[config.mk]
export PLATFORM = ihp-sg13g2
export DESIGN_NAME = serial_adder_ctrl
export DESIGN_NICKNAME = d
export VERILOG_FILES = /design/src/rtl/serial_adder_pkg.sv /design/src/rtl/full_adder.sv /design/src/rtl/serial_adder_ctrl.sv
export SDC_FILE = /design/constraint.sdc
export NUM_CORES = 1
export LEC_CHECK = 0
export BUFFER_PORTS_ARGS = -buffer_cell sg13g2_buf_2
export CORE_UTILIZATION = 53
export DETAILED_ROUTE_END_ITERATION = 16
export HOLD_SLACK_MARGIN = 0.15
export PLACE_DENSITY = 0.75
export REMOVE_ABC_BUFFERS = 1
export SYNTH_ARGS = -nofsm -noshare
export SYNTH_HDL_FRONTEND = slang
export SYNTH_SLANG_ARGS = --single-unit
[constraint.sdc]
create_clock -name clk -period 2.1 [get_ports clk]
set_input_delay 0.315 -clock clk [delete_from_list [all_inputs] [get_ports clk]]
set_output_delay 0.315 -clock clk [all_outputs]
set_load 0.005 [all_outputs]
[src/rtl/serial_adder_pkg.sv]
// Shared definitions for the bit-serial adder controller.
package serial_adder_pkg;

  localparam int DEFAULT_WIDTH = 8;

  typedef enum logic [1:0] {
    IDLE = 2'b00,
    RUN  = 2'b01,
    DONE = 2'b10
  } state_t;

endpackage

[src/rtl/full_adder.sv]
// One-bit full adder: the single combinational stage of the serial datapath.
module full_adder (
  input  logic A,
  input  logic B,
  input  logic CI,
  output logic SUM,
  output logic CO
);

  assign SUM = A ^ B ^ CI;
  assign CO  = (A & B) | (CI & (A ^ B));

endmodule

[src/rtl/serial_adder_ctrl.sv]
// Bit-serial adder controller: sequences one full_adder LSB-first over WIDTH
// cycles with a start/busy/done handshake and registered sum/cout.
module serial_adder_ctrl
  import serial_adder_pkg::*;
#(
  parameter int WIDTH = DEFAULT_WIDTH
) (
  input  logic             clk,
  input  logic             rst,
  input  logic             start,
  input  logic [WIDTH-1:0] a,
  input  logic [WIDTH-1:0] b,
  input  logic             cin,
  output logic             busy,
  output logic             done,
  output logic [WIDTH-1:0] sum,
  output logic             cout
);

  localparam int CW = $clog2(WIDTH);

  state_t           state, state_next;
  logic [WIDTH-1:0] sa, sb, ps;
  logic             carry;
  logic [CW-1:0]    cnt;
  logic             fa_sum, fa_co;
  logic             last_bit;
  logic             accept;

  assign last_bit = (cnt == CW'(WIDTH - 1));
  assign accept   = ((state == IDLE) || (state == DONE)) && start;

  full_adder u_fa (
    .A   (sa[0]),
    .B   (sb[0]),
    .CI  (carry),
    .SUM (fa_sum),
    .CO  (fa_co)
  );

  // State register plus registered handshake outputs
  always_ff @(posedge clk) begin
    if (rst) begin
      state <= IDLE;
      busy  <= 1'b0;
      done  <= 1'b0;
    end else begin
      state <= state_next;
      busy  <= (state_next == RUN);
      done  <= (state_next == DONE);
    end
  end

  // Next-state decode; the unused encoding falls back to IDLE
  always_comb begin
    state_next = IDLE;
    case (state)
      IDLE:    state_next = start ? RUN : IDLE;
      RUN:     state_next = last_bit ? DONE : RUN;
      DONE:    state_next = start ? RUN : IDLE;
      default: state_next = IDLE;
    endcase
  end

  // Operand capture, bit-serial shifting and result latch
  always_ff @(posedge clk) begin
    if (rst) begin
      sa    <= '0;
      sb    <= '0;
      ps    <= '0;
      carry <= 1'b0;
      cnt   <= '0;
      sum   <= '0;
      cout  <= 1'b0;
    end else if (accept) begin
      sa    <= a;
      sb    <= b;
      carry <= cin;
      cnt   <= '0;
    end else if (state == RUN) begin
      ps    <= {fa_sum, ps[WIDTH-1:1]};
      carry <= fa_co;
      sa    <= sa >> 1;
      sb    <= sb >> 1;
      cnt   <= cnt + 1'b1;
      if (last_bit) begin
        sum  <= {fa_sum, ps[WIDTH-1:1]};
        cout <= fa_co;
      end
    end
  end

endmodule
[ihp-sg13g2_excerpts/config.mk]
# From ihp-sg13g2/config.mk (excerpt)
# A value set with ?= is a default, which the design's own settings replace.
export DONT_USE_CELLS += \
sg13g2_lgcp_1 \
sg13g2_sighold \
sg13g2_slgcp_1 \
sg13g2_dfrbp_2
export IO_PLACER_V ?= Metal2
export IO_PLACER_H ?= Metal3
export MIN_ROUTING_LAYER    ?= Metal2
export MAX_ROUTING_LAYER    ?= Metal5
[ihp-sg13g2_excerpts/tech.lef]
# From ihp-sg13g2/lef/sg13g2_tech.lef (excerpt)
LAYER Metal1
  TYPE ROUTING ;
  DIRECTION HORIZONTAL ;
  PITCH 0.42 ;
  WIDTH 0.16 ;
END Metal1
LAYER Metal2
  TYPE ROUTING ;
  DIRECTION VERTICAL ;
  PITCH 0.48 ;
  WIDTH 0.20 ;
END Metal2
LAYER Metal3
  TYPE ROUTING ;
  DIRECTION HORIZONTAL ;
  PITCH 0.42 ;
  WIDTH 0.20 ;
END Metal3
LAYER Metal4
  TYPE ROUTING ;
  DIRECTION VERTICAL ;
  PITCH 0.48 ;
  WIDTH 0.20 ;
END Metal4
LAYER Metal5
  TYPE ROUTING ;
  DIRECTION HORIZONTAL ;
  PITCH 0.42 ;
  WIDTH 0.20 ;
END Metal5
# From ihp-sg13g2/lef/sg13g2_stdcell.lef (excerpt)
SITE CoreSite
  CLASS CORE ;
  SIZE 0.48 BY 3.78 ;
END CoreSite
[ihp-sg13g2_excerpts/setRC.tcl]
# From ihp-sg13g2/setRC.tcl (excerpt)
# Resistance in kohm and capacitance in pF, per um of wire. Final timing uses extracted values instead.
set_layer_rc -layer Metal2 -resistance 2.53519E-03 -capacitance 1.69121E-04
set_layer_rc -layer Metal3 -resistance 1.54329E-03 -capacitance 1.82832E-04
set_layer_rc -layer Metal4 -resistance 6.31424E-04 -capacitance 1.66454E-04
set_layer_rc -layer Metal5 -resistance 6.84051E-04 -capacitance 8.57431E-05
set_wire_rc -signal -resistance 2.07259E-03 -capacitance 1.73072E-04
set_wire_rc -clock -resistance 2.48603E-03 -capacitance 1.44812E-04
[ihp-sg13g2_excerpts/cells.lib]
/* An excerpt, not the whole library; the values are those that the flow read. Cells: for some kinds
   of gate, the type with the most instances after synthesis of run 1. It also covers part of the
   worst setup path after layout of run 1. Some of that path's arcs have their delay table, with
   only the index points near the path's slews and loads. Everything else is left out. */
/* ihp-sg13g2/lib/sg13g2_stdcell_typ_1p20V_25C.lib */
library (sg13g2_stdcell_typ_1p20V_25C) {
  delay_model : table_lookup;
  capacitive_load_unit (1,pf);
  leakage_power_unit : "1pW";
  time_unit : "1ns";
  voltage_unit : "1V";
  input_threshold_pct_fall : 50;
  input_threshold_pct_rise : 50;
  nom_temperature : 25;
  nom_voltage : 1.2;
  output_threshold_pct_fall : 50;
  output_threshold_pct_rise : 50;
  slew_lower_threshold_pct_fall : 20;
  slew_lower_threshold_pct_rise : 20;
  slew_upper_threshold_pct_fall : 80;
  slew_upper_threshold_pct_rise : 80;
  operating_conditions (sg13g2_stdcell_typ_1p20V_25C) {
    process : 1;
    temperature : 25;
    voltage : 1.2;
  }
  lu_table_template (TIMING_DELAY_7x7ds1) {
    variable_1 : input_net_transition;
    variable_2 : total_output_net_capacitance;
  }
  cell (sg13g2_a21oi_1) {
    area : 9.072;
    cell_leakage_power : 114.477;
    pin (Y) {
      direction : "output";
      function : "!((A1*A2)+B1)";
    }
    pin (A1) {
      direction : "input";
      capacitance : 0.00301392;
    }
    pin (A2) {
      direction : "input";
      capacitance : 0.00304949;
    }
    pin (B1) {
      direction : "input";
      capacitance : 0.00287829;
    }
  }
  cell (sg13g2_a21oi_2) {
    area : 14.5152;
    pin (Y) {
      direction : "output";
      function : "!((A1*A2)+B1)";
      timing () {
        related_pin : "A1";
        timing_sense : negative_unate;
        timing_type : combinational;
        cell_rise (TIMING_DELAY_7x7ds1) {
          index_1 ("0.0186, 0.0966, 0.174");
          index_2 ("0.001, 0.0468, 0.078");
          values ( \
            "0.0426892, 0.17852, 0.269002", \
            "0.0672979, 0.210893, 0.301835", \
            "0.0802396, 0.238021, 0.330107" \
          );
        }
      }
    }
    pin (A1) {
      direction : "input";
      capacitance : 0.00581304;
    }
    pin (A2) {
      direction : "input";
      capacitance : 0.00608028;
    }
    pin (B1) {
      direction : "input";
      capacitance : 0.00564011;
    }
  }
  cell (sg13g2_buf_1) {
    area : 7.2576;
    pin (X) {
      direction : "output";
      function : "A";
      timing () {
        related_pin : "A";
        timing_sense : positive_unate;
        timing_type : combinational;
        cell_rise (TIMING_DELAY_7x7ds1) {
          index_1 ("0.0966, 0.174, 0.3294");
          index_2 ("0.0234, 0.039");
          values ( \
            "0.149228, 0.192875", \
            "0.170779, 0.214343", \
            "0.202704, 0.246186" \
          );
        }
      }
    }
    pin (A) {
      direction : "input";
      capacitance : 0.00226339;
    }
  }
  cell (sg13g2_dfrbpq_1) {
    area : 48.9888;
    cell_leakage_power : 510.516;
    pin (Q) {
      direction : "output";
      function : "IQ";
      timing () {
        related_pin : "CLK";
        timing_sense : non_unate;
        timing_type : rising_edge;
        cell_rise (TIMING_DELAY_7x7ds1) {
          index_1 ("0.0186, 0.0966, 0.174");
          index_2 ("0.001, 0.0234, 0.039");
          values ( \
            "0.156312, 0.221556, 0.264872", \
            "0.193883, 0.259702, 0.303134", \
            "0.219552, 0.28525, 0.328671" \
          );
        }
      }
    }
    pin (CLK) {
      direction : "input";
      capacitance : 0.00276968;
    }
    pin (D) {
      direction : "input";
      capacitance : 0.00141962;
    }
    pin (RESET_B) {
      direction : "input";
      capacitance : 0.00508666;
    }
    ff (IQ,IQN) {
      clear : "RESET_B'";
      clocked_on : "CLK";
      next_state : "D";
    }
  }
  cell (sg13g2_nand2_1) {
    area : 7.2576;
    cell_leakage_power : 81.2456;
    pin (Y) {
      direction : "output";
      function : "!(A*B)";
    }
    pin (A) {
      direction : "input";
      capacitance : 0.00288593;
    }
    pin (B) {
      direction : "input";
      capacitance : 0.00297812;
    }
  }
  cell (sg13g2_nor2b_1) {
    area : 9.072;
    pin (Y) {
      direction : "output";
      function : "!(A+!B_N)";
      timing () {
        related_pin : "B_N";
        timing_sense : positive_unate;
        timing_type : combinational;
        cell_rise (TIMING_DELAY_7x7ds1) {
          index_1 ("0.0186, 0.0966");
          index_2 ("0.0234, 0.039, 0.0648");
          values ( \
            "0.203199, 0.292994, 0.441362", \
            "0.236985, 0.327056, 0.475574" \
          );
        }
      }
    }
    pin (A) {
      direction : "input";
      capacitance : 0.00292348;
    }
    pin (B_N) {
      direction : "input";
      capacitance : 0.00226593;
    }
  }
}
Cells and area after synthesis of run 1, for the excerpt's cell types:

Cells by type
* nand2_1: number 40, total area 290.3 um^2
* dfrbpq_1: number 38, total area 1861.6 um^2
* a21oi_1: number 25, total area 226.8 um^2
* a21oi_2: number 8, total area 116.1 um^2
* buf_1: number 4, total area 29.0 um^2
* nor2b_1: number 2, total area 18.1 um^2
* types not in the excerpt (14): number 54, total area 572.7 um^2
* total: number 171, total area 3114.7 um^2

Worst setup path after layout of run 1, arc by arc:

Loads are pin plus wire capacitance. Wire resistance can move a delay away from a plain table lookup.

* path kind: reg2reg
* clock arrival at the launching flip-flop: 0.2171 ns

Arc by arc
* dfrbpq_1: pins CLK -> Q, transitions rise -> rise, input wire delay 0.0000 ns, input slew 0.0390 ns, fanout 4, load 0.0148 pF, arc delay 0.2064 ns
* nor2b_1: pins B_N -> Y, transitions rise -> rise, input wire delay 0.0001 ns, input slew 0.0685 ns, fanout 7, load 0.0311 pF, arc delay 0.2692 ns
* buf_1: pins A -> X, transitions rise -> rise, input wire delay 0.0002 ns, input slew 0.2669 ns, fanout 7, load 0.0289 pF, arc delay 0.2051 ns
* buf_1: pins A -> X, transitions rise -> rise, input wire delay 0.0003 ns, input slew 0.1249 ns, fanout 8, load 0.0347 pF, arc delay 0.1883 ns
* a22oi_1: pins A2 -> Y, transitions rise -> fall, input wire delay 0.0006 ns, input slew 0.1471 ns, fanout 1, load 0.0098 pF, arc delay 0.1353 ns
* a21oi_2: pins A1 -> Y, transitions fall -> rise, input wire delay 0.0001 ns, input slew 0.0918 ns, fanout 1, load 0.0038 pF, arc delay 0.0746 ns

* data arrival time: 1.2975 ns
* required time: 2.1938 ns
* slack: 0.8963 ns

==> summary.md, run 1 <==
| Metric | Value |
|---|---|
| Fin nets | `roughly 270` |
| HP Class | `in -> reg` |
| Total Routing Usage GR | `0.0607` |
| Initial antenna violation count | `0` |
| Min-Delay Path Depth | `2` |
| Die width | `112 um` |
| Tcrit/Tclk final | `0.573` |
| Via-to-Cell Ratio | `between 5 and 6` |
| Number of synthesized register bits | `38` |
| Mapped Area | `0.00312 mm2` |
| Sequential fraction of the synthesis area | `0.598` |
| Setup CP Type | `reg -> reg` |
| Crit-path max FO | `8` |
| Final hold slack | `279 ps` |
| Antenna Violating Nets Remaining | `0` |
| Fin cells | `between 200 and 300` |
| Worst setup SP type | `flip-flop` |
| Die area | `0.0125 mm2` |
| Ys Warns | `1` |
| Clock skew | `2.86 ps` |
| Cell Pwr Density | `between 300 and 400 mW/mm2` |
| DRC violation count after routing | `0` |
| Pre-antenna DRT Iters | `4` |
| Metal3 WL post-DR | `1950 um` |
| # diodes | `0` |
| Via count | `1,299` |
| Clock sinks | `38` |
| Core Box Area | `0.00548 mm2` |
| I/O Buffers | `30` |
| Vias in the first global route | `between 1k and 1.5k` |
| Syn Inst Count | `171` |
| Setup TNS | `0 ps` |
| 1st-iter DRT viols | `67` |
| Cell mode on critical path | `buf_1` |
| Tot Pwr | `1430 uW` |
| Final WL | `between 4000 and 5000 um` |
| Max-cap violations | `0` |
| Post-DP HPWL | `3920 um` |
| CP cell instances | `nor2b_1 > buf_1 > buf_1 > a22oi_1 > a21oi_2` |
| Num tapcells | `0` |
| Routed wire per std cell | `19.6 um` |
| Share of layout cells above drive strength 1 | `0.226` |
| Cell Count Post-Placement | `241` |
| Gr ovfl total | `0` |
| Normalized max-slew margin | `0.873` |
| Peak supply drop | `~4.9 mV` |
| Length of routed wiring on Metal2 | `approximately 2900 um` |
| Placer congestion estimate | `0.465` |
| CTS root buffer | `buf_4` |
| Worst-path clk slew | `40 ps` |
| Lkg Pwr | `around 0.12 uW` |
| Max incr delay on CP | `270 ps` |
| Cts bufs inserted | `9` |
| Commonest cells after routing, fill and taps aside | `nand2_1, dfrbpq_1, tiehi, buf_2, a21oi_1` |
| Io pins | `31` |
| Max-fanout violation count | `0` |
| Area Overhead vs Synth | `21.5%` |
| Clk Latency, worst-skew pair | `220 ps` |
| Netlist cell types | `20` |
| Die height | `112 um` |
| RSZ-0062 raised after global routing | `false` |
| Crit end category | `flip-flop` |
| CTS Hold Bufs | `0` |
| Final Critical Period | `1200 ps` |
| Setup bufs post-CTS | `0` |
| Status | `finished, final reports clean` |
| Largest net degree at the start of global routing | `9` |
| Mean post-synth cell area | `18.2 um2` |
| Rows | `19` |
| CTS tree | `done` |
| CP required | `2190 ps` |
| Most common cell after layout, fill and taps aside | `nand2_1` |
| Worst Path Arrival | `1300 ps` |
| Maximum clock rate | `between 0.8 and 0.9 GHz` |
| Final setup vio count | `0` |
| First-pass GRT wire length | `8210 um` |
| Wire length on Metal4 | `about 120 um` |
| Max Transition Viols Final | `0` |
| Worst R2R Path Depth | `5` |
| Uppermost layer routed | `Metal4` |
| # resized after CTS | `0` |
| Worst slew pin tran | `319 ps` |
| Clock buffer depth | `2` |
| Hold Violations, Final | `0` |
| Slowest stage cell, crit path | `nor2b_1` |
| Initial Util | `0.568` |
| # H-tree levels | `3` |
Yosys cell counts, drive strengths merged:
library cell,n,area (um2)
nand2,48,377
dfrbpq,38,1860
a21oi,33,343
a22oi,17,184
buf,12,122
nor2,8,65.3
nor3,3,27.2
xnor2,3,43.5
nand3,2,18.1
nor2b,2,18.1
xor2,2,29.0
nand2b,1,9.07
or2,1,9.07
tiehi,1,7.26
layer usage:
metal | vias up | GRT usage
Metal3 | 19 | 0.0844
Metal5 | - | 0
Metal2 | 544 | 0.169
Metal4 | 0 | 0
Metal1 | 736 | -
logic make-up (layout without fill, tap and decap cells):
logic type / count (synthesis) / after routing / synth area share
AOI/OAI and AO/OA: 50 / 50 / 0.169
xor gates and xnor gates: 5 / 5 / 0.0233
buffers and inverters: 12 / 56 / 0.0390
DFF: 38 / 38 / 0.598
other: 1 / 38 / 0.00233
and+or+nand+nor: 65 / 65 / 0.168
registers in the layout, summed over array words and instances, names as in the netlist:
register / count
sum: 8
sa: 8
ps: 7
cout: 1
state: 1
done: 1
carry: 1
sb: 8
cnt: 3
area by class of cell:
cell class / instances / area, um2
flip-flops and latches: 38 / 1860
tie cells: 38 / 276
multi-input cells: 120 / 1120
repair buffers: 45 / 381
clock inverters: 2 / 10.9
fillers: 268 / 1700
clock buffers: 9 / 131
path summary, 6_finish.rpt:
kind	startpoint	end	slack, ps
setup / recovery	state[0]	sa[6]	900
hold / removal	rst	sa[0]	280
setup reg to reg	state[0]	sa[6]	900
hold reg to reg	sum[1]	sum[1]	300
worst max-delay path: cells and delay by family (launching register included):
family	cells	cell delay, ps
compound gates	2	210
buf+inv	2	400
simple gates	1	270
flops	1	210
power by group:
part	internal [uW]	switching (uW)
clock	160	155
sequential	1010	11.6
combinational	33.1	56.5
stage by stage:
step / cell area, um2 / setup slack [ps] / utilization
6_report: 3780 / 896 / 0.691
5_1_grt: 3780 / 745 / 0.691
4_1_cts: 3780 / 886 / 0.691
3_5_place_dp: 3640 / 825 / 0.665
3_3_place_gp: 3640 / 849 / 0.665
2_1_floorplan: 3260 / 611 / -
Power figures use the tool's default switching activity.
==> run 2: changes to the inputs <==
Settings changed: ABC_AREA set to 1, CORE_UTILIZATION 53 to 49, PLACE_DENSITY 0.75 to 0.73.
Clock period 2.1 ns to 1.1 ns, I/O delays scaled along.
==> run 2 against run 1 <==
Net effect:
- register-to-register slack got worse by 740 ps
- count of clock-buffer cells in the layout did not move
- die area rose by 5.3%
- worst hold slack got worse by 120 ps
- clock skew rose by 0.67 ps
- flip-flop and latch count did not move
- wire length rose by 4.8%
- critical path depth rose by 1
- setup slack got worse by 840 ps
- global-route usage barely moved
- sequential share of layout area fell by 0.74 points
- final cell count rose by 6.0%
- critical path type is now in -> reg
- largest cell class unchanged
==> summary.md, run 2 <==
| Metric | Value |
|---|---|
| CP cell instances | `dlygate4sd3_1 > buf_2 > inv_1 > buf_1 > nand3_1 > o21ai_1 (was nor2b_1 > buf_1 > buf_1 > a22oi_1 > a21oi_2)` |
| HP Class | `in -> reg (unchanged)` |
| # diodes | `0 (unchanged)` |
| Num tapcells | `0 (unchanged)` |
| Top post-synthesis cells by area | `dfrbpq_1, a21oi_1, nand2_1 (was dfrbpq_1, nand2_1, a21oi_1)` |
| Number of synthesized register bits | `38 (unchanged)` |
| Final worst slack | `58.6 ps (was 896 ps)` |
| Max Transition Viols Final | `0 (unchanged)` |
| Combinational power share | `0.067 (was 0.063)` |
| Status | `finished, final reports clean (unchanged)` |
| Share of layout cells above drive strength 1 | `0.176 (was 0.226)` |
| Count leader, synth | `dfrbpq_1 (was nand2_1)` |
| Clock buffer depth | `2 (unchanged)` |
| Via count | `1,382 (was 1,299)` |
| Routed wire per std cell | `19.4 um (was 19.6 um)` |
| Sw frac | `0.158 (was 0.156)` |
| Tcrit/Tclk final | `0.947` |
| Cell Pwr Density | `719 mW/mm2 (was 377 mW/mm2)` |
| Max-cap violations | `0 (unchanged)` |
| Share of the synthesized area in the top cell type | `0.600 (was 0.598)` |
| Pre-CTS setup slack | `169 ps (was 825 ps)` |
| Fillers | `330 (was 268)` |
| Commonest cells after routing, fill and taps aside | `dfrbpq_1, tiehi, nand2_1, buf_2, a21oi_1 (was nand2_1, dfrbpq_1, tiehi, buf_2, a21oi_1)` |
| 1st-iter DRT viols | `57 (was 67)` |
| Worst Path Arrival | `1130 ps (was 1300 ps)` |
| Io pins | `31 (unchanged)` |
| CP top delay family | `buffers and inverters (unchanged)` |
| Die width | `115 um (was 112 um)` |
| Total Routing Usage GR | `0.0611 (was 0.0607)` |
| Lkg Pwr | `0.145 uW (was 0.123 uW)` |
| First-pass GRT wire length | `8650 um (was 8210 um)` |
| Final Critical Period | `1040 ps` |
| Largest net degree at the start of global routing | `9 (unchanged)` |
| Area of the multi-input gates | `0.00103 mm2 (was 0.00112 mm2)` |
| Normalized max-slew margin | `0.933 (was 0.873)` |
| Clock sinks | `38 (unchanged)` |
| Clk Latency, worst-skew pair | `220 ps (about the same)` |
| Worst slew pin tran | `169 ps (was 319 ps)` |
| Final hold slack | `159 ps (was 279 ps)` |
| Setup TNS | `0 ps (unchanged)` |
| Worst path bufs/invs | `4 (was 2)` |
| Final setup vio count | `0 (unchanged)` |
| Hold Violations, Final | `0 (unchanged)` |
| Slowest stage cell, crit path | `dlygate4sd3_1 (was nor2b_1)` |
| Maximum clock rate | `0.960 GHz` |
| Sequential share of power | `0.715 (was 0.717)` |
| Synth top cells by count | `dfrbpq_1, nand2_1, a21oi_1 (was nand2_1, dfrbpq_1, a21oi_1)` |
| Crit-path max FO | `8 (unchanged)` |
| Pre-antenna DRT Iters | `4 (unchanged)` |
| Top FF cell, synth | `dfrbpq_1 (unchanged)` |
| Clock share of power | `0.218 (was 0.221)` |
| Core Box Area | `0.00599 mm2 (was 0.00548 mm2)` |
| Netlist cell types | `20 (unchanged)` |
| Placer congestion estimate | `0.468 (was 0.465)` |
| CP required | `1190 ps (was 2190 ps)` |
| Sequential fraction of the synthesis area | `0.600 (was 0.598)` |
| Largest registers | `sa (8), sb (8), sum (8) (unchanged)` |
| Ys Warns | `1 (unchanged)` |
| # H-tree levels | `3 (unchanged)` |
| Antenna Violating Nets Remaining | `0 (unchanged)` |
| Syn Inst Count | `180 (was 171)` |
| Max incr delay on CP | `380 ps (was 270 ps)` |
| Cts bufs inserted | `9 (unchanged)` |
| Vias in the first global route | `1,476 (was 1,334)` |
| I/O Buffers | `30 (unchanged)` |
| Initial Util | `0.518 (was 0.568)` |
| Setup CP Type | `in -> reg (was reg -> reg)` |
| Final WL | `5180 um (was 4940 um)` |
| Rows | `20 (was 19)` |
| Clock skew | `3.53 ps (was 2.86 ps)` |
| Mean post-synth cell area | `17.2 um2 (was 18.2 um2)` |
| Tot Pwr | `2760 uW (was 1430 uW)` |
| Gr ovfl total | `0 (unchanged)` |
| CTS tree | `done (unchanged)` |
| Die area | `0.0131 mm2 (was 0.0125 mm2)` |
| Post-DP HPWL | `4000 um (was 3920 um)` |
| Initial antenna violation count | `0 (unchanged)` |
| Mapped Area | `0.00310 mm2 (was 0.00312 mm2)` |
| Worst-path clk slew | `40 ps (about the same)` |
| Crit end category | `flip-flop (unchanged)` |
| FF+latch area | `0.00186 mm2 (unchanged)` |
| Max-fanout violation count | `0 (unchanged)` |
| Cell Int Power | `2330 uW (was 1200 uW)` |
| Via-to-Cell Ratio | `5.18 (was 5.15)` |
| Setup bufs post-CTS | `0 (unchanged)` |
| CTS root buffer | `buf_4 (unchanged)` |
| Yosys top cell by area | `dfrbpq_1 (unchanged)` |
| Fin nets | `287 (was 272)` |
| Area Overhead vs Synth | `23.9% (was 21.5%)` |
| Peak supply drop | `8.87 mV (was 4.88 mV)` |
| Worst setup SP type | `input pin (was flip-flop)` |
| Sw Pwr | `435 uW (was 223 uW)` |
| Die height | `115 um (was 112 um)` |
| DRC violation count after routing | `0 (unchanged)` |
## run 2: repair_timing
item / 4_1_cts / 5_1_grt
hold buffers: 2 / 1
endpoints found under the hold margin: 5 / 1
gates resized for setup: 0 / 0
## run 2: kinds of logic (layout without fill, tap and decap cells)
logic type,after synthesis,count (layout),share of synthesized area
flip-flops,38,38,0.600
AND/OR/NAND/NOR,63,63,0.163
other,1,38,0.00234
AO/OA/AOI/OAI,55,55,0.170
buffers and inverters,23,73,0.0643
## run 2: final timing paths
check                               from  endpoint  slack [ps]  cells after the start
worst max-delay path                 rst    sum[6]          60                      6
worst min-delay path                b[5]     sb[5]         160                      3
worst max register to register  state[0]     sa[3]         160                      7
worst min register to register     ps[1]     ps[1]         300                      2
## run 2: layer usage
layer   up-vias  track usage  wire (um)
Metal1      778            -          -
Metal2      575        0.160       2930
Metal3       29       0.0926       2140
Metal4        0            0        115
Metal5        -            0          0
## run 2: power groups by stage
stage	clock network [uW]	registers (uW)	logic (uW)
final	602	1970	186
after global placement	0	2000	175
after floorplan	0	1990	107
after global routing	673	1980	216
after CTS	617	1970	183
after detailed placement	0	2000	178
## run 2: layout make-up
cell class	instances	share of cell area
clock buffers	9	0.0340
clock inverters	2	0.00283
inverters	14	0.0217
multi-input cells	118	0.269
flip-flops and latches	38	0.484
tie cells	38	0.0718
repair buffers	48	0.116
## run 2: stage by stage
stage / utilization / cell area (um2) / instances
3_3_place_gp: 0.610 / 3650 / 253
6_report: 0.642 / 3840 / 267
4_1_cts: 0.639 / 3830 / 266
3_5_place_dp: 0.610 / 3650 / 253
5_1_grt: 0.642 / 3840 / 267
2_1_floorplan: - / 3260 / 208
## run 2: tightest hold or removal path, cell delays in order
cell	delay [ps]
buf_2	60
a22oi_1	60
a21oi_1	60
